The PDK used here is IHP SG13G2 with a modified .lib file: the timing, capacitance and power values were changed, while the .lef, .gds and wire RC files are unchanged. All results below are for the modified .lib, and differ from what the original PDK gives.

## src/rtl/i2s_rx_pkg.sv

```systemverilog
// Shared definitions for the serial audio frame receiver.
//   rx_state_e : receiver FSM states (IDLE is the all-zero reset encoding)
//   fb_w()     : width of the in-frame bit index for a given slot layout
package i2s_rx_pkg;

  typedef enum logic [1:0] {
    IDLE = 2'd0,
    HUNT = 2'd1,
    RUN  = 2'd2
  } rx_state_e;

  function automatic int fb_w(input int channels, input int slot_bits);
    return $clog2(channels * slot_bits);
  endfunction

endpackage

```

## src/rtl/i2s_rx_edge_sync.sv

```systemverilog
// Two-flop synchroniser followed by a rising-edge detector.
// The detector's history flop only advances when sample_i is high, so an
// edge is reported relative to the previous *sampled* value. Tied high, this
// is a plain per-cycle edge detect (used for BCLK); driven by the BCLK rise
// strobe, it finds an FS 0->1 as seen on consecutive BCLK rises.
// Ports:
//   clk_i    in  sampling clock
//   rst_n_i  in  asynchronous active-low reset
//   d_i      in  asynchronous input
//   sample_i in  qualifies the edge detector
//   rise_o   out one-cycle pulse: synchronised input is 1, previous sample was 0
module i2s_rx_edge_sync (
  input  logic clk_i,
  input  logic rst_n_i,
  input  logic d_i,
  input  logic sample_i,
  output logic rise_o
);

  logic [1:0] sync_q, sync_d;
  logic       prev_q, prev_d;

  always_comb begin
    sync_d = {sync_q[0], d_i};
    prev_d = sample_i ? sync_q[1] : prev_q;
  end

  // NOTE: sequential state is updated with non-blocking assignments so every
  // flop samples pre-edge values; combinational blocks use blocking ones.
  always_ff @(posedge clk_i or negedge rst_n_i) begin
    if (!rst_n_i) begin
      sync_q <= '0;
      prev_q <= 1'b0;
    end else begin
      sync_q <= sync_d;
      prev_q <= prev_d;
    end
  end

  assign rise_o = sample_i & sync_q[1] & ~prev_q;

endmodule

```

## src/rtl/i2s_tdm_frame_receiver.sv

```systemverilog
// Multi-slot serial audio receiver (MSB-justified or I2S, stereo or TDM).
// Oversamples BCLK/FS/DATA in the clk_x4_i domain, checks frame alignment
// against FS and streams every received bit into a 1-bit-wide circular frame
// RAM addressed {frame_idx, bit_idx}. The index of the last complete,
// alignment-checked frame is published for the downstream framer.
// Optional feature: define I2S_RX_ERR_CNT_EN to add err_count_o, a 16-bit
// saturating count of frame_err_o pulses (cleared only by reset).
// Ports:
//   clk_x4_i              in  system clock, >= 4x BCLK
//   rst_n_i               in  asynchronous active-low reset
//   enable_i              in  receiver enable
//   i2s_bclk_i            in  serial bit clock
//   i2s_fs_i              in  frame sync; rising edge marks the frame start
//   i2s_data_i            in  serial data
//   ram_write_addr_o      out {frame_idx, bit_idx}
//   ram_write_en_o        out one-cycle write strobe
//   ram_write_data_o      out received bit
//   last_good_frame_idx_o out last fully received, error-free frame
//   frame_valid_o         out sticky: at least one good frame completed
//   locked_o              out high while in RUN
//   frame_err_o           out one-cycle pulse on an FS misalignment
//   err_count_o           out saturating error count (I2S_RX_ERR_CNT_EN only)
module i2s_tdm_frame_receiver
  import i2s_rx_pkg::*;
#(
  parameter int CIRC_BUF_BITS = 3,
  parameter int CHANNELS      = 8,
  parameter int SLOT_BITS     = 32,
  parameter int FS_DELAY      = 0
) (
  input  logic                                                clk_x4_i,
  input  logic                                                rst_n_i,
  input  logic                                                enable_i,
  input  logic                                                i2s_bclk_i,
  input  logic                                                i2s_fs_i,
  input  logic                                                i2s_data_i,
  output logic [CIRC_BUF_BITS+fb_w(CHANNELS, SLOT_BITS)-1:0] ram_write_addr_o,
  output logic                                                ram_write_en_o,
  output logic                                                ram_write_data_o,
  output logic [CIRC_BUF_BITS-1:0]                            last_good_frame_idx_o,
  output logic                                                frame_valid_o,
  output logic                                                locked_o,
  output logic                                                frame_err_o
`ifdef I2S_RX_ERR_CNT_EN
  ,
  output logic [15:0]                                         err_count_o
`endif
);

  localparam int FRAME_BITS = CHANNELS * SLOT_BITS;
  localparam int FB_W       = fb_w(CHANNELS, SLOT_BITS);
  localparam int AW         = CIRC_BUF_BITS + FB_W;
  localparam logic [FB_W-1:0] LAST_BIT = FB_W'(FRAME_BITS - 1);

  if ((FRAME_BITS < 2) || ((FRAME_BITS & (FRAME_BITS - 1)) != 0)) begin : g_chk_frame_bits
    $error("CHANNELS*SLOT_BITS must be a power of 2");
  end
  if ((FS_DELAY != 0) && (FS_DELAY != 1)) begin : g_chk_fs_delay
    $error("FS_DELAY must be 0 or 1");
  end

  // ---------------------------------------------------------------------------
  // Input synchronisation: BCLK, FS and DATA all see two flops so that FS and
  // DATA sampled on the BCLK rise cycle line up with the edge that clocked them.
  // ---------------------------------------------------------------------------
  logic       bclk_rise;
  logic       fs_rise;
  logic [1:0] data_sync_q, data_sync_d;
  logic       data_bit;
  logic       sof;

  i2s_rx_edge_sync u_bclk_sync (
    .clk_i    (clk_x4_i),
    .rst_n_i  (rst_n_i),
    .d_i      (i2s_bclk_i),
    .sample_i (1'b1),
    .rise_o   (bclk_rise)
  );

  i2s_rx_edge_sync u_fs_sync (
    .clk_i    (clk_x4_i),
    .rst_n_i  (rst_n_i),
    .d_i      (i2s_fs_i),
    .sample_i (bclk_rise),
    .rise_o   (fs_rise)
  );

  always_comb data_sync_d = {data_sync_q[0], i2s_data_i};
  assign data_bit = data_sync_q[1];

  if (FS_DELAY == 1) begin : g_sof_i2s
    // I2S: the MSB follows the FS edge by one BCLK, so hold the edge until
    // the next rise.
    logic sof_pend_q, sof_pend_d;
    always_comb sof_pend_d = bclk_rise ? fs_rise : sof_pend_q;
    always_ff @(posedge clk_x4_i or negedge rst_n_i) begin
      if (!rst_n_i) sof_pend_q <= 1'b0;
      else          sof_pend_q <= sof_pend_d;
    end
    assign sof = bclk_rise & sof_pend_q;
  end else begin : g_sof_lj
    assign sof = fs_rise;
  end

  // ---------------------------------------------------------------------------
  // Frame FSM and RAM write port
  // ---------------------------------------------------------------------------
  rx_state_e                state_q, state_d;
  logic [FB_W-1:0]          bit_cnt_q, bit_cnt_d;
  logic [CIRC_BUF_BITS-1:0] frame_idx_q, frame_idx_d;
  logic [CIRC_BUF_BITS-1:0] last_good_q, last_good_d;
  logic                     frame_valid_q, frame_valid_d;
  logic                     wr_en_q, wr_en_d;
  logic [AW-1:0]            wr_addr_q, wr_addr_d;
  logic                     wr_data_q, wr_data_d;
  logic                     frame_err_q, frame_err_d;

  always_comb begin
    // NOTE: every variable gets a default before the case so no path leaves
    // one unassigned, which would otherwise infer a latch.
    state_d       = state_q;
    bit_cnt_d     = bit_cnt_q;
    frame_idx_d   = frame_idx_q;
    last_good_d   = last_good_q;
    frame_valid_d = frame_valid_q;
    wr_en_d       = 1'b0;
    wr_addr_d     = wr_addr_q;
    wr_data_d     = wr_data_q;
    frame_err_d   = 1'b0;

    unique case (state_q)
      IDLE: begin
        if (enable_i) state_d = HUNT;
      end
      HUNT: begin
        if (enable_i && sof) begin
          state_d   = RUN;
          bit_cnt_d = '0;
          wr_en_d   = 1'b1;
          wr_addr_d = {frame_idx_q, {FB_W{1'b0}}};
          wr_data_d = data_bit;
        end
      end
      RUN: begin
        if (bclk_rise) begin
          // A frame boundary must coincide with FS exactly; either one
          // without the other is a misalignment.
          if (sof ^ (bit_cnt_q == LAST_BIT)) begin
            if (enable_i) begin
              frame_err_d = 1'b1;
              state_d     = HUNT;
            end
          end else begin
            bit_cnt_d = bit_cnt_q + 1'b1;
            // The final bit of a frame is still committed if enable_i drops
            // on that very cycle; any other bit is dropped with the frame.
            if (enable_i || (bit_cnt_d == LAST_BIT)) begin
              wr_en_d   = 1'b1;
              wr_addr_d = {frame_idx_q, bit_cnt_d};
              wr_data_d = data_bit;
            end
            if (bit_cnt_d == LAST_BIT) begin
              last_good_d   = frame_idx_q;
              frame_idx_d   = frame_idx_q + 1'b1;
              frame_valid_d = 1'b1;
            end
          end
        end
      end
      default: state_d = IDLE;
    endcase

    if (!enable_i) state_d = IDLE;
  end

  always_ff @(posedge clk_x4_i or negedge rst_n_i) begin
    if (!rst_n_i) begin
      data_sync_q   <= '0;
      state_q       <= IDLE;
      bit_cnt_q     <= '0;
      frame_idx_q   <= '0;
      last_good_q   <= '0;
      frame_valid_q <= 1'b0;
      wr_en_q       <= 1'b0;
      wr_addr_q     <= '0;
      wr_data_q     <= 1'b0;
      frame_err_q   <= 1'b0;
    end else begin
      data_sync_q   <= data_sync_d;
      state_q       <= state_d;
      bit_cnt_q     <= bit_cnt_d;
      frame_idx_q   <= frame_idx_d;
      last_good_q   <= last_good_d;
      frame_valid_q <= frame_valid_d;
      wr_en_q       <= wr_en_d;
      wr_addr_q     <= wr_addr_d;
      wr_data_q     <= wr_data_d;
      frame_err_q   <= frame_err_d;
    end
  end

  assign ram_write_addr_o      = wr_addr_q;
  assign ram_write_en_o        = wr_en_q;
  assign ram_write_data_o      = wr_data_q;
  assign last_good_frame_idx_o = last_good_q;
  assign frame_valid_o         = frame_valid_q;
  assign locked_o              = (state_q == RUN);
  assign frame_err_o           = frame_err_q;

`ifdef I2S_RX_ERR_CNT_EN
  logic [15:0] err_cnt_q, err_cnt_d;

  always_comb begin
    err_cnt_d = err_cnt_q;
    if (frame_err_d && (err_cnt_q != 16'hFFFF)) err_cnt_d = err_cnt_q + 16'd1;
  end

  always_ff @(posedge clk_x4_i or negedge rst_n_i) begin
    if (!rst_n_i) err_cnt_q <= '0;
    else          err_cnt_q <= err_cnt_d;
  end

  assign err_count_o = err_cnt_q;
`endif

endmodule

```

## config.mk

```make
export PLATFORM = ihp-sg13g2
export DESIGN_NAME = i2s_tdm_frame_receiver
export DESIGN_NICKNAME = d
export VERILOG_FILES = /design/src/rtl/i2s_rx_pkg.sv /design/src/rtl/i2s_rx_edge_sync.sv /design/src/rtl/i2s_tdm_frame_receiver.sv
export SDC_FILE = /design/constraint.sdc
export NUM_CORES = 1
export LEC_CHECK = 0
export BUFFER_PORTS_ARGS = -buffer_cell sg13g2_buf_2
export CAP_MARGIN = 10
export CORE_MARGIN = 20
export CORE_UTILIZATION = 53
export CTS_BUF_LIST = sg13g2_buf_8 sg13g2_buf_16
export DETAILED_ROUTE_END_ITERATION = 12
export GPL_TIMING_DRIVEN = 1
export LIB_FILES = /design/modified/sg13g2_stdcell_typ_1p20V_25C.lib
export PLACE_DENSITY_LB_ADDON = 0.2
export SLEW_MARGIN = 20
export SYNTH_ARGS = -nofsm -noshare
export SYNTH_HDL_FRONTEND = slang
export SYNTH_SLANG_ARGS = --single-unit
export TNS_END_PERCENT = 100
```

## constraint.sdc

```tcl
create_clock -name clk_x4_i -period 2.45 [get_ports clk_x4_i]
set_input_delay 0.1225 -clock clk_x4_i [delete_from_list [all_inputs] [get_ports clk_x4_i]]
set_output_delay 0.1225 -clock clk_x4_i [all_outputs]
set_load 0.01 [all_outputs]
```

## ihp-sg13g2_excerpts/config.mk

```make
# Excerpt of ihp-sg13g2/config.mk
# The design's config.mk overrides what is set with ?=.
export DONT_USE_CELLS += \
sg13g2_lgcp_1 \
sg13g2_sighold \
sg13g2_slgcp_1 \
sg13g2_dfrbp_2
export CORE_MARGIN ?= 17.5
export PLACE_DENSITY ?= 0.65
export MIN_ROUTING_LAYER    ?= Metal2
export MAX_ROUTING_LAYER    ?= Metal5
```

## ihp-sg13g2_excerpts/tech.lef

```lef
# Excerpt of ihp-sg13g2/lef/sg13g2_tech.lef
LAYER Metal1
  TYPE ROUTING ;
  DIRECTION HORIZONTAL ;
  PITCH 0.42 ;
  WIDTH 0.16 ;
END Metal1
LAYER Metal2
  TYPE ROUTING ;
  DIRECTION VERTICAL ;
  PITCH 0.48 ;
  WIDTH 0.20 ;
END Metal2
LAYER Metal3
  TYPE ROUTING ;
  DIRECTION HORIZONTAL ;
  PITCH 0.42 ;
  WIDTH 0.20 ;
END Metal3
LAYER Metal4
  TYPE ROUTING ;
  DIRECTION VERTICAL ;
  PITCH 0.48 ;
  WIDTH 0.20 ;
END Metal4
LAYER Metal5
  TYPE ROUTING ;
  DIRECTION HORIZONTAL ;
  PITCH 0.42 ;
  WIDTH 0.20 ;
END Metal5
# Excerpt of ihp-sg13g2/lef/sg13g2_stdcell.lef
SITE CoreSite
  CLASS CORE ;
  SIZE 0.48 BY 3.78 ;
END CoreSite
```

## ihp-sg13g2_excerpts/setRC.tcl

```tcl
# Excerpt of ihp-sg13g2/setRC.tcl
# kohm/um and pF/um, for estimates until the routed wires are extracted.
set_layer_rc -layer Metal2 -resistance 2.53519E-03 -capacitance 1.69121E-04
set_layer_rc -layer Metal3 -resistance 1.54329E-03 -capacitance 1.82832E-04
set_layer_rc -layer Metal4 -resistance 6.31424E-04 -capacitance 1.66454E-04
set_layer_rc -layer Metal5 -resistance 6.84051E-04 -capacitance 8.57431E-05
set_wire_rc -signal -resistance 2.07259E-03 -capacitance 1.73072E-04
set_wire_rc -clock -resistance 2.48603E-03 -capacitance 1.44812E-04
```

## ihp-sg13g2_excerpts/modified/cells.lib

```liberty
/* Modified .lib (not the original IHP SG13G2 values) */
/* Excerpt of the modified library that the flow read. Cells: for some kinds of gate, the type with
   the most instances after synthesis of the first run. It also covers part of the worst setup path
   after synthesis of the first run. Delay tables are given for some arcs of that path, cut to the
   rows and columns near its slews and loads. Where several tables fit an arc's edges, the slowest
   sets its delay; tables that set no delay on this path are left out. Further tables are examples,
   with their first few index points only. Everything else is left out. */
/* /design/modified/sg13g2_stdcell_typ_1p20V_25C.lib (modified) */
library (sg13g2_stdcell_typ_1p20V_25C) {
  delay_model : table_lookup;
  capacitive_load_unit (1,pf);
  leakage_power_unit : "1pW";
  time_unit : "1ns";
  voltage_unit : "1V";
  input_threshold_pct_fall : 50;
  input_threshold_pct_rise : 50;
  nom_voltage : 1.2;
  output_threshold_pct_fall : 50;
  output_threshold_pct_rise : 50;
  slew_lower_threshold_pct_fall : 20;
  slew_lower_threshold_pct_rise : 20;
  slew_upper_threshold_pct_fall : 80;
  slew_upper_threshold_pct_rise : 80;
  power_lut_template (POWER_7x7ds1) {
    variable_1 : input_transition_time;
    variable_2 : total_output_net_capacitance;
  }
  lu_table_template (TIMING_DELAY_7x7ds1) {
    variable_1 : input_net_transition;
    variable_2 : total_output_net_capacitance;
  }
  power_lut_template (passive_POWER_7x1ds1) {
    variable_1 : input_transition_time;
  }
  cell (sg13g2_a21oi_1) {
    area : 9.072;
    cell_leakage_power : 51.5147;
    pin (Y) {
      direction : "output";
      function : "!((A1*A2)+B1)";
      max_capacitance : 0.3;
    }
    pin (A1) {
      direction : "input";
      capacitance : 0.00198919;
    }
    pin (A2) {
      direction : "input";
      capacitance : 0.00201266;
    }
    pin (B1) {
      direction : "input";
      capacitance : 0.00189967;
    }
  }
  cell (sg13g2_a21oi_2) {
    area : 14.5152;
    pin (Y) {
      direction : "output";
      function : "!((A1*A2)+B1)";
      max_capacitance : 0.6;
      timing () {
        related_pin : "A1";
        timing_sense : negative_unate;
        timing_type : combinational;
        cell_fall (TIMING_DELAY_7x7ds1) {
          index_1 ("0.0186, 0.0966, 0.174");
          index_2 ("0.001, 0.0468, 0.078");
          values ( \
            "0.0241833, 0.0895314, 0.132543", \
            "0.042695, 0.117692, 0.161012", \
            "0.0540458, 0.142368, 0.188182" \
          );
        }
      }
    }
    pin (A1) {
      direction : "input";
      capacitance : 0.00383661;
    }
    pin (A2) {
      direction : "input";
      capacitance : 0.00401298;
    }
    pin (B1) {
      direction : "input";
      capacitance : 0.00372247;
    }
  }
  cell (sg13g2_and4_1) {
    area : 14.5152;
    cell_leakage_power : 72.9163;
    pin (X) {
      direction : "output";
      function : "(A*B*C*D)";
      max_capacitance : 0.3;
      timing () {
        related_pin : "C";
        timing_sense : positive_unate;
        timing_type : combinational;
        cell_rise (TIMING_DELAY_7x7ds1) {
          index_1 ("0.0186, 0.0966");
          index_2 ("0.001, 0.0234, 0.039");
          values ( \
            "0.131607, 0.212325, 0.256092", \
            "0.159065, 0.240064, 0.28414" \
          );
        }
      }
    }
    pin (A) {
      direction : "input";
      capacitance : 0.00163514;
    }
    pin (B) {
      direction : "input";
      capacitance : 0.0017221;
    }
    pin (C) {
      direction : "input";
      capacitance : 0.00171892;
    }
    pin (D) {
      direction : "input";
      capacitance : 0.00172441;
    }
  }
  cell (sg13g2_buf_8) {
    area : 23.5872;
    cell_leakage_power : 484.883;
    pin (X) {
      direction : "output";
      function : "A";
      max_capacitance : 2.4;
      timing () {
        related_pin : "A";
        timing_sense : positive_unate;
        timing_type : combinational;
        cell_rise (TIMING_DELAY_7x7ds1) {
          index_1 ("0.0186, 0.0966");
          index_2 ("0.001, 0.1872");
          values ( \
            "0.0441376, 0.101682", \
            "0.074006, 0.132479" \
          );
        }
      }
    }
    pin (A) {
      direction : "input";
      capacitance : 0.00736657;
    }
  }
  cell (sg13g2_dfrbpq_1) {
    area : 48.9888;
    cell_leakage_power : 234.837;
    pin (Q) {
      direction : "output";
      function : "IQ";
      max_capacitance : 0.3;
      timing () {
        related_pin : "CLK";
        timing_sense : non_unate;
        timing_type : rising_edge;
        cell_rise (TIMING_DELAY_7x7ds1) {
          index_1 ("0.0186, 0.0966");
          index_2 ("0.001, 0.0234");
          values ( \
            "0.126613, 0.17946", \
            "0.157045, 0.210359" \
          );
        }
      }
    }
    pin (CLK) {
      direction : "input";
      capacitance : 0.00232653;
      internal_power () {
        rise_power (passive_POWER_7x1ds1) {
          index_1 ("0.0186, 0.0966");
          values ( \
            "0.0150236, 0.0144983" \
          );
        }
      }
    }
    pin (D) {
      direction : "input";
      capacitance : 0.00119248;
    }
    pin (RESET_B) {
      direction : "input";
      capacitance : 0.00427279;
    }
    ff (IQ,IQN) {
      clear : "RESET_B'";
      clocked_on : "CLK";
      next_state : "D";
    }
  }
  cell (sg13g2_inv_1) {
    area : 5.4432;
    cell_leakage_power : 32.7617;
    pin (Y) {
      direction : "output";
      function : "!(A)";
      max_capacitance : 0.3;
      timing () {
        related_pin : "A";
        timing_sense : negative_unate;
        timing_type : combinational;
        cell_rise (TIMING_DELAY_7x7ds1) {
          index_1 ("0.0186, 0.0966");
          index_2 ("0.001, 0.0234");
          values ( \
            "0.01748, 0.0721624", \
            "0.0338584, 0.108272" \
          );
        }
      }
    }
    pin (A) {
      direction : "input";
      capacitance : 0.0025807;
    }
  }
  cell (sg13g2_mux2_1) {
    area : 18.144;
    cell_leakage_power : 93.6088;
    pin (X) {
      direction : "output";
      function : "(!S*A0)+(S*A1)";
      max_capacitance : 0.3;
      timing () {
        related_pin : "S";
        timing_sense : negative_unate;
        timing_type : combinational;
        when : "(A0 * !A1)";
        cell_rise (TIMING_DELAY_7x7ds1) {
          index_1 ("0.0186, 0.0966");
          index_2 ("0.001, 0.0234");
          values ( \
            "0.122496, 0.195892", \
            "0.157795, 0.231302" \
          );
        }
      }
      internal_power () {
        related_pin : "S";
        rise_power (POWER_7x7ds1) {
          index_1 ("0.0186, 0.0966");
          index_2 ("0.001, 0.0234, 0.039");
          values ( \
            "0.0106198, 0.0110651, 0.0110973", \
            "0.010513, 0.0109357, 0.011004" \
          );
        }
      }
    }
    pin (A0) {
      direction : "input";
      capacitance : 0.00230786;
    }
    pin (A1) {
      direction : "input";
      capacitance : 0.00239423;
    }
    pin (S) {
      direction : "input";
      capacitance : 0.00419176;
    }
  }
  cell (sg13g2_nand2b_1) {
    area : 9.072;
    cell_leakage_power : 84.8879;
    pin (Y) {
      direction : "output";
      function : "!(!A_N*B)";
      max_capacitance : 0.3;
      timing () {
        related_pin : "A_N";
        timing_sense : positive_unate;
        timing_type : combinational;
        cell_rise (TIMING_DELAY_7x7ds1) {
          index_1 ("0.0186, 0.0966");
          index_2 ("0.001, 0.0234, 0.039");
          values ( \
            "0.0604243, 0.136373, 0.186857", \
            "0.0991117, 0.175723, 0.226424" \
          );
        }
      }
    }
    pin (A_N) {
      direction : "input";
      capacitance : 0.0019507;
    }
    pin (B) {
      direction : "input";
      capacitance : 0.00263207;
    }
  }
  cell (sg13g2_nor2_1) {
    area : 7.2576;
    cell_leakage_power : 62.1926;
    pin (Y) {
      direction : "output";
      function : "!(A+B)";
      max_capacitance : 0.3;
      internal_power () {
        related_pin : "B";
        rise_power (POWER_7x7ds1) {
          index_1 ("0.0186, 0.0966");
          index_2 ("0.001, 0.0234");
          values ( \
            "0.00246908, 0.0029309", \
            "0.00237688, 0.00265092" \
          );
        }
      }
    }
    pin (A) {
      direction : "input";
      capacitance : 0.00231092;
    }
    pin (B) {
      direction : "input";
      capacitance : 0.00221849;
    }
  }
  cell (sg13g2_nor2_2) {
    area : 10.8864;
    pin (Y) {
      direction : "output";
      function : "!(A+B)";
      max_capacitance : 0.3;
      timing () {
        related_pin : "A";
        timing_sense : negative_unate;
        timing_type : combinational;
        cell_fall (TIMING_DELAY_7x7ds1) {
          index_1 ("0.0186, 0.0966");
          index_2 ("0.001, 0.0234");
          values ( \
            "0.0200981, 0.0431944", \
            "0.0415564, 0.0781711" \
          );
        }
      }
    }
    pin (A) {
      direction : "input";
      capacitance : 0.00441052;
    }
    pin (B) {
      direction : "input";
      capacitance : 0.00425928;
    }
  }
  cell (sg13g2_o21ai_1) {
    area : 9.072;
    cell_leakage_power : 63.32;
    pin (Y) {
      direction : "output";
      function : "!((A1+A2)*B1)";
      max_capacitance : 0.3;
      timing () {
        related_pin : "A1";
        timing_sense : negative_unate;
        timing_type : combinational;
        cell_rise (TIMING_DELAY_7x7ds1) {
          index_1 ("0.0186, 0.0966");
          index_2 ("0.001, 0.0234");
          values ( \
            "0.0401049, 0.134176", \
            "0.057209, 0.153619" \
          );
        }
      }
    }
    pin (A1) {
      direction : "input";
      capacitance : 0.00246123;
    }
    pin (A2) {
      direction : "input";
      capacitance : 0.00243864;
    }
    pin (B1) {
      direction : "input";
      capacitance : 0.00234303;
    }
  }
  cell (sg13g2_or2_1) {
    area : 9.072;
    cell_leakage_power : 45.958;
    pin (X) {
      direction : "output";
      function : "(A+B)";
      max_capacitance : 0.3;
      timing () {
        related_pin : "A";
        timing_sense : positive_unate;
        timing_type : combinational;
        cell_rise (TIMING_DELAY_7x7ds1) {
          index_1 ("0.0186, 0.0966, 0.174");
          index_2 ("0.001, 0.0234");
          values ( \
            "0.059185, 0.128458", \
            "0.0982069, 0.168029", \
            "0.123372, 0.194107" \
          );
        }
      }
    }
    pin (A) {
      direction : "input";
      capacitance : 0.00167875;
    }
    pin (B) {
      direction : "input";
      capacitance : 0.00156204;
    }
  }
  cell (sg13g2_xnor2_1) {
    area : 14.5152;
    cell_leakage_power : 74.0115;
    pin (Y) {
      direction : "output";
      function : "!(A^B)";
      max_capacitance : 0.3;
      timing () {
        related_pin : "A";
        timing_sense : non_unate;
        timing_type : combinational;
        cell_rise (TIMING_DELAY_7x7ds1) {
          index_1 ("0.0186, 0.0966");
          index_2 ("0.001, 0.0234");
          values ( \
            "0.0614676, 0.210649", \
            "0.0925897, 0.246999" \
          );
        }
      }
    }
    pin (A) {
      direction : "input";
      capacitance : 0.00404769;
    }
    pin (B) {
      direction : "input";
      capacitance : 0.00366358;
    }
  }
}
```

(results with the modified .lib)
# Word level (Yosys, flattened, before mapping)
# Index checks and enable logic that the tools add are counted.
classes:
  addsub: 2
  bitwise_logic: 7
  eq_ne: 11
  n_mux: 28
  n_reduce_logical: 8
ops:
  columns: ["op", "count"]
  rows:
  - ["two-way mux 11 bit", 4]
  - ["two-way mux 8 bit", 3]
  - ["one-hot mux 11 bit (2 select lines)", 1]
  - ["== test 8 bit (second input constant)", 2]
  - ["one-hot mux 8 bit (2 select lines)", 1]
  - ["two-way mux 1 bit", 12]
  - ["adder 8 x 1 -> 8 bit (second input constant)", 1]
  - ["two-way mux 2 bit", 4]
  - ["AND reduction 4 bit", 2]
  - ["inequality test 3 x 2 -> 1 bit (second input constant)", 2]
  - ["one-hot mux 2 bit (3 select lines)", 1]
  - ["AND reduction 5 bit", 1]
  - ["inequality test 2 x 1 -> 1 bit (second input constant)", 2]
  - ["inequality test 2 bit (second input constant)", 2]
  - ["one-hot mux 1 bit (2 select lines)", 2]
  - ["adder 3 x 1 -> 3 bit (second input constant)", 1]
  - ["AND 1 bit", 3]
  - ["inequality test 3 bit (second input constant)", 1]
  - ["NOT 1 bit", 3]
  - ["AND reduction 3 bit", 1]
  - ["== test 2 x 1 -> 1 bit (second input constant)", 1]
  - ["== test 2 bit (second input constant)", 1]
  - ["logical NOT 2 bit", 1]
  - ["nonzero test 2 bit", 1]
  - ["3 further kinds", 3]
word_totals:
  register_bits: 39
  inputBits: 6

# Logic depth before layout (Yosys ltp)
# Gate-level depths: netlist of the first run.
depth:
  ltp_word: 9
  ltp_mapped: 9
  mapped_depth_nobuf: 5

# Hierarchy
# A second synthesis of the first run with hierarchy kept.
hier_totals:
  cells_unflattened: 170
  area_unflattened_um2: 3387.3
by_module_without_submodules:
  columns: ["mod", "instances", "area_per_inst_um2", "cells_per_inst"]
  rows:
  - ["i2s_tdm_frame_receiver", 1, 3020.8, 156]
  - ["i2s_rx_edge_sync", 2, 183.3, 7]

# Least setup slack after synthesis of the first run
# Ideal clock, no wire load.
synth_timing:
  path_kind: "flip-flop to flip-flop"
  start: "register bit_cnt_q[0]"
  end: "register wr_addr_q[7], in the netlist ram_write_addr_o[7]"
  stages_incl_launch_ff: 10
  path_buffers: 4
  period_less_slack_ns: 0.969
  slack_ns: 1.481
  t_arrival_ns: 0.873
  required_time_ns: 2.354
  path_cell_list: "dfrbpq_1 -> buf_8 -> and4_1 -> buf_8 -> a21oi_2 -> a221oi_1 -> buf_4 -> nor2_2 -> buf_8 -> mux2_1"
synth_via:
  elab_chain_cells: 5
  word_cells_on_any_way: 12
synth_lines:
  columns: ["element", "line_no", "text"]
  rows:
  - ["start, declared", "i2s_tdm_frame_receiver.sv:109", "logic [FB_W-1:0] bit_cnt_q, bit_cnt_d;"]
  - ["start signal, assigned", "i2s_tdm_frame_receiver.sv:191", "bit_cnt_q <= bit_cnt_d;"]
  - ["adder 8 x 1 -> 8 bit", "i2s_tdm_frame_receiver.sv:154", "bit_cnt_d = bit_cnt_q + 1'b1;"]
  - ["== test 8 bit / two-way mux 11 bit (equally long branches)", "i2s_tdm_frame_receiver.sv:157", "if (enable_i || (bit_cnt_d == LAST_BIT)) begin"]
  - ["logical OR 1 bit / two-way mux 11 bit (equally long branches)", "i2s_tdm_frame_receiver.sv:157, i2s_tdm_frame_receiver.sv:148", null]
  - ["inequality test 2 x 1 -> 1 bit (no line) / two-way mux 11 bit (equally long branches)", null, null]
  - ["AND reduction 5 bit (no line) / one-hot mux 11 bit (2 select lines) (equally long branches)", null, null]
  - ["end signal, assigned", "i2s_tdm_frame_receiver.sv:196", "wr_addr_q <= wr_addr_d;"]
  - ["end, declared", "i2s_tdm_frame_receiver.sv:114", "logic [AW-1:0] wr_addr_q, wr_addr_d;"]
# Parallel ways exist; a longest one is shown, timed or not. The select of a mux whose other input is x is not followed.
# A chain may end at the register's enable or synchronous reset.

# Worst setup path in the final report of the first run
layout_timing:
  start: "register bit_cnt_q[0]"
  end: "register frame_idx_q[1]"
layout_via:
  elab_chain_cells: 4
  word_cells_on_any_way: 6
layout_lines:
  columns: ["element", "line_no", "text"]
  rows:
  - ["branches (longest 3 deep; another with adder 8 x 1 -> 8 bit)", null, null]
  - ["AND reduction 4 bit (no line) *", null, null]
  - ["end signal, assigned", "i2s_tdm_frame_receiver.sv:192", "frame_idx_q <= frame_idx_d;"]
  - ["end, declared", "i2s_tdm_frame_receiver.sv:110", "logic [CIRC_BUF_BITS-1:0] frame_idx_q, frame_idx_d;"]
# Every way passes the cells marked *.

# The excerpt's cells in the synthesized netlist of the first run
synth_cell_usage:
  columns: ["lib_cell", "count", "area_um2"]
  rows:
  - ["dfrbpq_1", 39, 1910.6]
  - ["mux2_1", 16, 290.3]
  - ["nor2_1", 16, 116.1]
  - ["o21ai_1", 7, 63.5]
  - ["xnor2_1", 6, 87.1]
  - ["nand2b_1", 6, 54.4]
  - ["a21oi_1", 4, 36.3]
  - ["inv_1", 4, 21.8]
  - ["buf_8", 3, 70.8]
  - ["and4_1", 3, 43.5]
  - ["or2_1", 3, 27.2]
  - ["a21oi_2", 1, 14.5]
  - ["nor2_2", 1, 10.9]
  - ["types not in the excerpt (16)", 35, 397.4]
  - ["total", 144, 3144.4]

# Slew, load and delay along the worst setup path after synthesis of the first run
# Ideal clock, no wire load.
synth_launch:
  path_kind: "flip-flop to flip-flop"
  launch_clock_arrival_ns: 0.0000
synth_arcs:
  columns: ["lib_cell", "arc", "edge_in_out", "input_slew_ns", "output_load_pF", "arc_delay_ns"]
  rows:
  - ["dfrbpq_1", "CLK to Q", "rise to rise", 0.0000, 0.0075, 0.1346]
  - ["buf_8", "A to X", "rise to rise", 0.0341, 0.0235, 0.0570]
  - ["and4_1", "C to X", "rise to rise", 0.0205, 0.0075, 0.1556]
  - ["buf_8", "A to X", "rise to rise", 0.0546, 0.0239, 0.0651]
  - ["a21oi_2", "A1 to Y", "rise to fall", 0.0214, 0.0020, 0.0262]
  - ["a221oi_1", "A2 to Y", "fall to rise", 0.0217, 0.0033, 0.0941]
  - ["buf_4", "A to X", "rise to rise", 0.0747, 0.0291, 0.0980]
  - ["nor2_2", "A to Y", "rise to fall", 0.0377, 0.0197, 0.0474]
  - ["buf_8", "A to X", "fall to fall", 0.0432, 0.0386, 0.0696]
  - ["mux2_1", "S to X", "fall to rise", 0.0242, 0.0012, 0.1256]
synth_capture:
  t_arrival_ns: 0.8734
  required_time_ns: 2.3541
  slack_ns: 1.4808

(results with the modified .lib)
==> results of run 1 <==
-- cells in the mapped netlist, drive strengths merged --
master       instances
nand3                2
a21o                 2
xor2                 4
or2                  3
dlygate4sd2          1
inv                  4
mux2                18
o21ai                7
nor4                 1
nor2b                1
buf                  5
and4                 3
nand2                6
nand2b               6
and2                 1
xnor2                6
and3                 1
a21oi                5
nand4                3
nor3                 7
dfrbpq              39
nor2                17
a221oi               2
-- registers in the layout, indices dropped and copies added (netlist names) --
register and cells:
last_good_frame_idx_o 3, data_sync_q 2, u_bclk_sync.prev_q 1, ram_write_data_o 1
ram_write_addr_o 11, bit_cnt_q 8, frame_idx_q 3, frame_valid_o 1
ram_write_en_o 1, state_q 2, u_bclk_sync.sync_q 2, frame_err_o 1
u_fs_sync.sync_q 2, u_fs_sync.prev_q 1
-- routing by layer --
metal	global-route usage [%]	up-vias	wire length, µm
Metal5	0	-	0
Metal4	0	0	82
Metal3	8.28	16	2110
Metal2	11.3	494	2310
Metal1	-	606	-
-- power groups by stage --
| stage | clock, mW | combinational, mW | sequential (mW) |
|---|---|---|---|
| after CTS | 0.454 | 0.0738 | 1.26 |
| after global placement | 0 | 0.0715 | 1.27 |
| after floorplan | 0 | 0.0531 | 1.26 |
| after detailed placement | 0 | 0.0730 | 1.27 |
| after global routing | 0.476 | 0.0804 | 1.26 |
| final | 0.443 | 0.0730 | 1.26 |
-- layout by cell type, fill, tap and decap left out, types with 3 or more instances in the layout --
| master | instances |
|---|---|
| sg13g2_xnor2_1 | 6 |
| sg13g2_inv_1 | 5 |
| sg13g2_nand2_1 | 6 |
| sg13g2_nor2_1 | 16 |
| sg13g2_o21ai_1 | 7 |
| sg13g2_buf_2 | 24 |
| sg13g2_or2_1 | 3 |
| sg13g2_nand2b_1 | 6 |
| sg13g2_buf_1 | 11 |
| sg13g2_xor2_1 | 4 |
| sg13g2_mux2_1 | 16 |
| sg13g2_buf_8 | 9 |
| sg13g2_and4_1 | 3 |
| sg13g2_nor3_1 | 6 |
| sg13g2_nand4_1 | 3 |
| sg13g2_dfrbpq_1 | 39 |
| sg13g2_a21oi_1 | 4 |
-- kinds of logic (layout without fill, tap and decap cells) --
| family | Yosys count | in the layout |
|---|---|---|
| flip-flops | 39 | 39 |
| AND/OR/NAND/NOR | 51 | 51 |
| AO/OA/AOI/OAI | 16 | 16 |
| buffers and inverters | 10 | 49 |
| multiplexers | 18 | 18 |
| XOR/XNOR | 10 | 10 |
-- per-stage QoR --
step | total power, mW | utilization, % | worst slack, ns | cells
floorplan | 1.32 | - | 1.48 | 144
global placement | 1.34 | 60.4 | 1.21 | 173
detailed placement | 1.34 | 60.4 | 1.14 | 173
CTS | 1.79 | 64.4 | 1.13 | 183
global route | 1.82 | 64.4 | 1.01 | 183
finish | 1.78 | 64.4 | 1.16 | 183
-- layout make-up --
cell class,instances,area (µm²),area share (%)
Timing Repair Buffer,35,298,8.38
Clock inverter,1,5.44,0.153
Sequential cell,39,1910,53.8
Multi-Input combinational cell,95,1100,31.1
Inverter,4,21.8,0.613
Clock buffer,9,212,5.98
-- critical path: stages (launching register included) --
cell and delay [ns]:
sg13g2_dfrbpq_1 0.16, sg13g2_buf_1 0.10, sg13g2_and4_1 0.22, sg13g2_xnor2_1 0.12, sg13g2_nand3_1 0.34, sg13g2_nor2_1 0.13
sg13g2_xnor2_1 0.12
-- path summary, 6_finish.rpt --
path	startpoint	to	slack [ns]	cells after the start
max in group asynchronous	rst_n_i	ram_write_data_o	1.98	3
setup reg to reg	bit_cnt_q[0]	frame_idx_q[1]	1.16	6
hold / removal	i2s_fs_i	u_fs_sync.sync_q[0]	0.07	1
min in group asynchronous	rst_n_i	bit_cnt_q[4]	0.17	1
setup / recovery	bit_cnt_q[0]	frame_idx_q[1]	1.16	6
hold reg to reg	data_sync_q[0]	data_sync_q[1]	0.15	0
==> run_results.csv, run 1 <==
group,metric,value,unit
clocking,number_of_resized_instances_in_the_post_cts_repair_step,0,
global_route,grt_start_max_net_pins,9,
sta,grt_setup_unrepaired,"false",
clocking,cts_hold_repair.buffers,0,
detailed_routing,postRouteWirelength,4.50,mm
logic_synthesis,synth_comb_area_leader,"simple AND/OR/NAND/NOR gates",
power_and_ir_drop,clockPowerShare,24.9,%
floorplan,top_level_ports,25,
finish,syn_to_final_growth,12.9,%
floorplan,start_util,57.0,%
power_and_ir_drop,net_switching_component_of_the_power,198,µW
logic_synthesis,post_synthesis_share_of_cell_area_spent_on_and_or_nand_and_nor_gates,14.6,%
logic_synthesis,fraction_of_the_yosys_area_taken_by_sequential_cells,60.8,%
sta,clock-skew-final,0.00197,ns
logic_synthesis,synth-seq-cells,39,
floorplan,std_cell_rows,19,
sta,setup_total_negative_slack,0,ns
placement,place_area,3330,µm²
sta,finalHoldViolations,0,
global_route,gr-usage-all-layers,4.80,%
floorplan,nWellTaps,0,
detailed_routing,antenna_violating_nets_post_route,0,
setup_path,critPathKind,"reg2reg",
global_route,first_global_vias,1152,
sta,fin_crit_sh,52.8,%
clocking,tritoncts,"built",
logic_synthesis,yosys_warnings,1,
run_status,outcome,"finished, final reports clean",
logic_synthesis,post_synth_main_area_contributors,"sg13g2_dfrbpq_1 61%, sg13g2_mux2_1 9.2%, sg13g2_nor2_1 3.7%, sg13g2_xnor2_1 2.8%, sg13g2_buf_8 2.3%",
detailed_routing,drt-wirelength-per-cell,24.6,µm
power_and_ir_drop,vdd.ir_drop.worst,4.40,mV
sta,fanout_violations,0,
global_route,gr-total-overflow,0,
clocking,cts.sinks,39,
sta,tightestPinTransition,0.361,ns
sta,achievable-frequency,0.773,GHz
power_and_ir_drop,power_frac_seq,71.0,%
finish,num_antenna_cells,0,
detailed_routing,dr.first_iter.drc_count,86,
logic_synthesis,postSynthNetCount,150,
clocking,htreeDepth,3,
clocking,clock_latency,0.12,ns
worst_hold_path,worstHoldPathType,"in2reg",
power_and_ir_drop,switching_share,11.1,%
global_route,grt_first_pass_wirelength,7.25,mm
power_and_ir_drop,internal_power,1.58,mW
power_and_ir_drop,cellLeakagePower,89.6,nW
power_and_ir_drop,p_per_cell_area,501,nW/µm²
logic_synthesis,yosys.cell_types.count,29,
logic_synthesis,post_synth_xor_area_fraction,4.62,%
setup_path,critical_path_endpoint_category,"register",
clocking,cts_buffers,9,
logic_synthesis,synth_compound_gate_area_share,5.37,%
setup_path,critical_path_fanouts_max,8,
logic_synthesis,synthesis.instances,144,
placement,detailedPlacementHpwl,3.35,mm
detailed_routing,drc,0,
detailed_routing,drt-vias-per-instance,6.10,
finish,nNetsFinal,190,
placement,finalWeightedCongestion,0.491,
clocking,postCtsSetupBuffers,0,
sta,finalSetupViolCount,0,
logic_synthesis,yosys.area.top_type,"sg13g2_dfrbpq_1",
global_route,grt_antenna_before_repair,0,
clocking,max-clock-path-buffers,2,
logic_synthesis,mappedNetlistArea,3140,µm²
setup_path,cp_data_required_time,2.47,ns
floorplan,die_y,117,µm
finish,final_layout_size_suffix_gt1_share,20.8,%
floorplan,design.die.area,13700,µm²
logic_synthesis,synth.avg_cell_area,21.8,µm²
floorplan,dieWidth,117,µm
logic_synthesis,synth_top_area_share,60.8,%
sta,final.min_clock_period,1.29,ns
setup_path,crit_path_start_kind,"register",
clocking,clockRootBuffer,"sg13g2_buf_8",
sta,fin_worst_hold_slack,0.0707,ns
power_and_ir_drop,comb_power_share,4.1,%
finish,layout.cell_area.non_filler,3550,µm²
clocking,cts.clk_slew.worst_paths,0.02,ns
placement,portBuffers,24,
floorplan,core_region_area,5520,µm²
detailed_routing,drt_first_pass_iters,4,
finish,final.fill_count,261,
flow_run,cap_violations,0,
logic_synthesis,synth.mux.area_fraction,10.5,%
setup_path,worstPathArrival,1.31,ns
sta,slew_headroom,85.6,%
sta,final-max-slew-violation-count,0,
detailed_routing,via_count,1116,
No activity file was read; power rests on OpenSTA's default activity.
==> run 2, diff against run 1 <==
==> constraint.sdc (replaced) <==
create_clock -name clk_x4_i -period 1.2 [get_ports clk_x4_i]
set_input_delay 0.06 -clock clk_x4_i [delete_from_list [all_inputs] [get_ports clk_x4_i]]
set_output_delay 0.06 -clock clk_x4_i [all_outputs]
set_load 0.01 [all_outputs]
(results with the modified .lib)
==> run 2 against run 1 <==
Sequential share of layout area is 1.1 points lower. Count of clock-buffer cells in the layout unchanged. Largest power group unchanged. Largest cell class unchanged. Combinational power up 120%. Clock skew is 0.0020 ns higher. Critical path type unchanged. Critical endpoint is now ram_write_addr_o[6]. Design area increased by 2.0%. Worst setup slack got worse by 1.1 ns. Fmax rose by 16%.
==> run_results.csv, run 2 (same netlist as run 1, synthesis figures left out) <==
group,metric,value,unit
finish,mostFrequentLayoutCells,"39 x sg13g2_dfrbpq_1, 25 x sg13g2_buf_2, 16 x sg13g2_nor2_1, 16 x sg13g2_mux2_1, 13 x sg13g2_buf_1",
worst_hold_path,min-delay-start,"enable_i",
clocking,htreeDepth,3,
finish,post-route-util,65.7,%
clocking,cts.clk_slew.worst_paths,0.02,ns
global_route,grt_antenna_before_repair,0,
finish,nNetsFinal,196,
detailed_routing,detailroute.wirelength.metal3,2.03,mm
sta,grt_setup_unrepaired,"false",
detailed_routing,drt-wirelength-per-cell,24.7,µm
floorplan,nWellTaps,0,
sta,tightestPinTransition,0.199,ns
floorplan,start_util,57.0,%
detailed_routing,dr.first_iter.drc_count,75,
setup_path,cp_data_required_time,1.23,ns
clocking,clockRootBuffer,"sg13g2_buf_8",
clocking,number_of_resized_instances_in_the_post_cts_repair_step,0,
global_route,gr-total-overflow,0,
sta,fanout_violations,0,
power_and_ir_drop,net_switching_component_of_the_power,410,µW
floorplan,die_y,117,µm
flow_run,cap_violations,0,
run_status,outcome,"finished, final reports clean",
detailed_routing,metal4_layer_wire_length_in_the_routed_design,191,µm
placement,pre_cts_ws,0.108,ns
finish,num_antenna_cells,0,
power_and_ir_drop,power_frac_seq,70.7,%
finish,final-instance-count-excl-fill,189,
power_and_ir_drop,comb_power_share,4.3,%
clocking,cts_buffers,9,
detailed_routing,via_count,1177,
detailed_routing,antenna_violating_nets_post_route,0,
sta,fin_ws,0.0855,ns
finish,layout.cell_area.non_filler,3620,µm²
detailed_routing,drt_first_pass_iters,4,
clocking,clock_latency,0.13,ns
clocking,cts.sinks,39,
worst_hold_path,worstHoldPathType,"in2reg",
sta,finalSetupViolCount,0,
finish,syn_to_final_growth,15.2,%
global_route,grt_start_max_net_pins,9,
sta,final-max-slew-violation-count,0,
detailed_routing,postRouteWirelength,4.67,mm
worst_hold_path,worst_hold_path.num_cells,3,
placement,placedCellCount,175,
floorplan,design.die.area,13700,µm²
finish,largest_register_ffs,11,
clocking,tritoncts,"built",
worst_hold_path,hold_path_end,"state_q[0]",
sta,final.min_clock_period,1.11,ns
power_and_ir_drop,internal_power,3.23,mW
power_and_ir_drop,vdd.ir_drop.worst,11.7,mV
detailed_routing,wl_metal2,2.45,mm
finish,final_layout_size_suffix_gt1_share,20.6,%
setup_path,crit_path_start_kind,"register",
setup_path,max_stage_delay,0.20,ns
power_and_ir_drop,p_per_cell_area,1010,nW/µm²
sta,fin_crit_sh,92.9,%
setup_path,critPathKind,"reg2reg",
floorplan,dieWidth,117,µm
setup_path,cp_common_cell,"sg13g2_buf_1",
sta,achievable-frequency,0.897,GHz
setup_path,critical_path_endpoint_category,"register",
placement,place_area,3350,µm²
floorplan,core_region_area,5520,µm²
power_and_ir_drop,switching_share,11.3,%
placement,finalWeightedCongestion,0.489,
clocking,max-clock-path-buffers,2,
sta,finalHoldViolations,0,
setup_path,worstPathArrival,1.14,ns
floorplan,top_level_ports,25,
setup_path,highest_delay_cell_along_the_critical_path,"sg13g2_mux2_1",
placement,detailedPlacementHpwl,3.53,mm
finish,final_common_cell,"sg13g2_dfrbpq_1",
detailed_routing,drc,0,
power_and_ir_drop,cellLeakagePower,86.6,nW
setup_path,r2r_start,"bit_cnt_q[2]",
global_route,first_global_vias,1247,
global_route,gr-usage-all-layers,5.17,%
setup_path,critical_path_fanouts_max,8,
sta,setup_total_negative_slack,0,ns
power_and_ir_drop,clockPowerShare,25.0,%
setup_path,ff2ff_path_depth,7,
floorplan,std_cell_rows,19,
sta,slew_headroom,92.1,%
detailed_routing,drt-vias-per-instance,6.23,
setup_path,reg2reg_setup_slack,0.09,ns
placement,portBuffers,24,
setup_path,worstReg2RegEnd,"ram_write_addr_o[6]",
global_route,grt_first_pass_wirelength,7.69,mm
sta,clock-skew-final,0.00392,ns
setup_path,ordered_cell_list_for_the_critical_path,"nand4_1 > buf_1 > nor3_1 > a221oi_1 > nor2_2 > buf_1 > mux2_1",
run 2: cell count changes in the layout (fill, tap and decap cells not counted):
cell	before	now
sg13g2_buf_1	11	13
sg13g2_buf_2	24	25
sg13g2_dlygate4sd3_1	0	3
run 2: layout make-up:
type	instances	area [µm²]
Sequential cell	39	1910
Fill cell	268	1890
Multi-Input combinational cell	95	1100
Timing Repair Buffer	41	370
Clock buffer	9	212
Inverter	4	21.8
Clock inverter	1	5.44
run 2: per-layer routing:
layer | up-vias | part of all wire [%] | global-route usage, %
Metal1 | 618 | - | -
Metal2 | 523 | 52 | 13.3
Metal3 | 36 | 44 | 8.10
Metal4 | 0 | 4.1 | 0
Metal5 | - | 0 | 0
run 2: critical path: cells and delay by family (launching register included):
family | cells | cell delay (ns)
and+or+nand+nor | 3 | 0.32
buffers and inverters | 2 | 0.23
muxes | 1 | 0.20
DFF | 1 | 0.19
AOI/OAI and AO/OA | 1 | 0.08
run 2: power by group through the flow:
stage / Sequential [mW] / Combinational, mW / Clock, mW
2_1_floorplan: 2.58 / 0.108 / 0
6_report: 2.58 / 0.157 / 0.909
4_1_cts: 2.57 / 0.152 / 0.927
3_5_place_dp: 2.59 / 0.152 / 0
3_3_place_gp: 2.59 / 0.148 / 0
5_1_grt: 2.58 / 0.175 / 0.977
run 2: worst max-delay path by stage:
stage                 start             endpoint  slack, ns
2_1_floorplan  bit_cnt_q[0]  ram_write_addr_o[7]       0.23
3_3_place_gp   bit_cnt_q[1]         bit_cnt_q[7]       0.13
3_5_place_dp   bit_cnt_q[1]  ram_write_addr_o[6]       0.11
4_1_cts        bit_cnt_q[1]  ram_write_addr_o[6]       0.10
5_1_grt        bit_cnt_q[2]  ram_write_addr_o[4]      0.004
6_report       bit_cnt_q[2]  ram_write_addr_o[6]       0.09
run 2: timing repair:
action | 4_1_cts | 5_1_grt
hold buffers | 0 | 3
setup buffers | 0 | 1
hold endpoints to repair | 0 | 3
setup endpoints to repair | 0 | 7
run 2: metrics by stage:
stage,hold WS [ns],total power [mW]
after floorplan,0.0861,2.69
after global placement,0.131,2.73
after detailed placement,0.132,2.74
after CTS,0.000850,3.65
after global routing,0.0915,3.73
final,0.0785,3.64
==> run 3, diff against run 2 <==
--- a/config.mk
+++ b/config.mk
@@ -13,7 +13,7 @@
 export DETAILED_ROUTE_END_ITERATION = 12
 export GPL_TIMING_DRIVEN = 1
 export LIB_FILES = /design/modified/sg13g2_stdcell_typ_1p20V_25C.lib
-export PLACE_DENSITY_LB_ADDON = 0.2
+export PLACE_DENSITY = 0.78
 export SLEW_MARGIN = 20
 export SYNTH_ARGS = -nofsm -noshare
 export SYNTH_HDL_FRONTEND = slang
(results with the modified .lib)
==> run 3 against run 2 <==
Sequential power is essentially flat. Power rose by 0.31%. Fmax down 1.5%. Sequential cell count stayed put. Largest power group unchanged. Register-to-register slack worse by 0.02 ns. Worst hold slack better by 0.019 ns. Worst setup slack worse by 0.017 ns. Critical path type unchanged.
==> run_results.csv, run 3 (same netlist as run 1, synthesis figures left out) <==
group,metric,value,unit
finish,final_common_cell,"sg13g2_dfrbpq_1",
power_and_ir_drop,switching_share,11.2,%
floorplan,nWellTaps,0,
detailed_routing,drt-wirelength-per-cell,25.4,µm
worst_hold_path,worstHoldPathType,"in2reg",
floorplan,dieWidth,117,µm
sta,final-max-slew-violation-count,0,
setup_path,reg2reg_setup_slack,0.07,ns
global_route,grt_start_max_net_pins,9,
detailed_routing,antenna_violating_nets_post_route,0,
detailed_routing,postRouteWirelength,5.06,mm
placement,finalWeightedCongestion,0.490,
power_and_ir_drop,comb_power_share,5.4,%
floorplan,std_cell_rows,19,
setup_path,critPathKind,"reg2reg",
setup_path,critical_path_endpoint_category,"register",
sta,fin_crit_sh,94.3,%
finish,final_layout_size_suffix_gt1_share,21.1,%
finish,largest_register_ffs,11,
clocking,htreeDepth,3,
worst_hold_path,hold_path_end,"state_q[0]",
setup_path,r2r_start,"bit_cnt_q[1]",
setup_path,critical_path_fanouts_max,8,
floorplan,die_y,117,µm
clocking,max-clock-path-buffers,2,
setup_path,crit_path_start_kind,"register",
global_route,grt_first_pass_wirelength,8.09,mm
sta,achievable-frequency,0.884,GHz
sta,fanout_violations,0,
sta,finalHoldViolations,0,
clocking,clock_latency,0.12,ns
setup_path,ff2ff_path_depth,6,
floorplan,design.die.area,13700,µm²
clocking,cts.clk_slew.worst_paths,0.02,ns
global_route,first_global_vias,1264,
power_and_ir_drop,cellLeakagePower,85.5,nW
worst_hold_path,worst_hold_path.num_cells,3,
sta,setup_total_negative_slack,0,ns
detailed_routing,drt-vias-per-instance,5.98,
detailed_routing,drt_first_pass_iters,4,
clocking,cts.sinks,39,
floorplan,start_util,57.0,%
setup_path,cp_data_required_time,1.22,ns
finish,post-route-util,67.2,%
worst_hold_path,min-delay-start,"enable_i",
flow_run,cap_violations,0,
finish,mostFrequentLayoutCells,"39 x sg13g2_dfrbpq_1, 26 x sg13g2_buf_2, 22 x sg13g2_buf_1, 16 x sg13g2_nor2_1, 16 x sg13g2_mux2_1",
floorplan,top_level_ports,25,
power_and_ir_drop,net_switching_component_of_the_power,408,µW
detailed_routing,drc,0,
floorplan,core_region_area,5520,µm²
setup_path,worstReg2RegEnd,"ram_write_data_o",
run_status,outcome,"finished, final reports clean",
setup_path,worstPathArrival,1.15,ns
placement,detailedPlacementHpwl,3.85,mm
power_and_ir_drop,p_per_cell_area,986,nW/µm²
detailed_routing,via_count,1190,
sta,tightestPinTransition,0.177,ns
sta,final.min_clock_period,1.13,ns
sta,slew_headroom,92.9,%
finish,final.fill_count,253,
sta,finalSetupViolCount,0,
power_and_ir_drop,vdd.ir_drop.worst,5.64,mV
global_route,gr-usage-all-layers,5.40,%
sta,clock-skew-final,0.00145,ns
power_and_ir_drop,power_frac_seq,70.1,%
clocking,cts_buffers,9,
power_and_ir_drop,internal_power,3.25,mW
global_route,grt_antenna_before_repair,0,
global_route,gr-total-overflow,0,
clocking,tritoncts,"built",
power_and_ir_drop,clockPowerShare,24.5,%
finish,nNetsFinal,206,
finish,syn_to_final_growth,17.9,%
finish,num_antenna_cells,0,
clocking,clockRootBuffer,"sg13g2_buf_8",
placement,portBuffers,24,
detailed_routing,dr.first_iter.drc_count,53,
==> run 3: worst max-delay path by stage <==
stage | start | endpoint | slack [ns] | cells after the start
global route | bit_cnt_q[1] | ram_write_data_o | -0.004 | 6
CTS | bit_cnt_q[1] | frame_idx_q[2] | 0.006 | 7
finish | bit_cnt_q[1] | ram_write_data_o | 0.07 | 6
detailed placement | bit_cnt_q[1] | bit_cnt_q[2] | -0.02 | 7
global placement | bit_cnt_q[1] | frame_idx_q[2] | 0.05 | 7
floorplan | bit_cnt_q[0] | ram_write_addr_o[7] | 0.23 | 9
==> run 3: power by group through the flow <==
stage / Combinational, mW / Clock, mW / Sequential (mW)
floorplan: 0.108 / 0 / 2.58
global placement: 0.180 / 0 / 2.57
detailed placement: 0.188 / 0 / 2.57
CTS: 0.192 / 0.910 / 2.56
global route: 0.218 / 0.950 / 2.57
finish: 0.199 / 0.894 / 2.56
==> run 3: timing repair <==
action | CTS | global route
resized for setup | 1 | 3
setup buffers | 0 | 6
pin swaps | 0 | 3
hold buffers | 1 | 2
endpoints found under the hold margin | 1 | 2
endpoints found under the setup margin | 1 | 15
==> run 3: per-stage QoR <==
step           total power, mW  instance area (µm²)  instances  setup slack [ns]  hold WS [ns]
2_1_floorplan             2.69                 3140        144             0.231        0.0861
3_3_place_gp              2.75                 3380        180            0.0549         0.131
3_5_place_dp              2.76                 3380        180           -0.0161         0.131
4_1_cts                   3.66                 3630        191           0.00607      0.000120
5_1_grt                   3.73                 3710        199          -0.00417         0.100
6_report                  3.65                 3710        199            0.0689        0.0979
==> run 3: area by class of cell <==
type | count | area (µm²) | share of cell area [%]
sequential | 39 | 1910 | 51.5
multi-input combinational | 95 | 1110 | 30.0
timing repair buffer | 51 | 445 | 12.0
clock buffer | 9 | 212 | 5.73
inverter | 4 | 21.8 | 0.587
clock inverter | 1 | 5.44 | 0.147
==> run 3: routing by layer <==
metal | part of all wire (%) | wire [µm] | vias to the layer above | GRT usage, %
Metal4 | 2.1 | 108 | 0 | 0.138
Metal5 | 0 | 0 | - | 0
Metal1 | - | - | 637 | -
Metal2 | 55 | 2780 | 533 | 14.1
Metal3 | 43 | 2160 | 20 | 8.15
==> run 3: critical path, stage by stage (launching register included) <==
cell and delay, ns:
sg13g2_dfrbpq_1 0.18, sg13g2_nand4_1 0.19, sg13g2_nor3_1 0.14, sg13g2_a221oi_1 0.08, sg13g2_nor2_2 0.13, sg13g2_buf_1 0.12, sg13g2_mux2_1 0.19
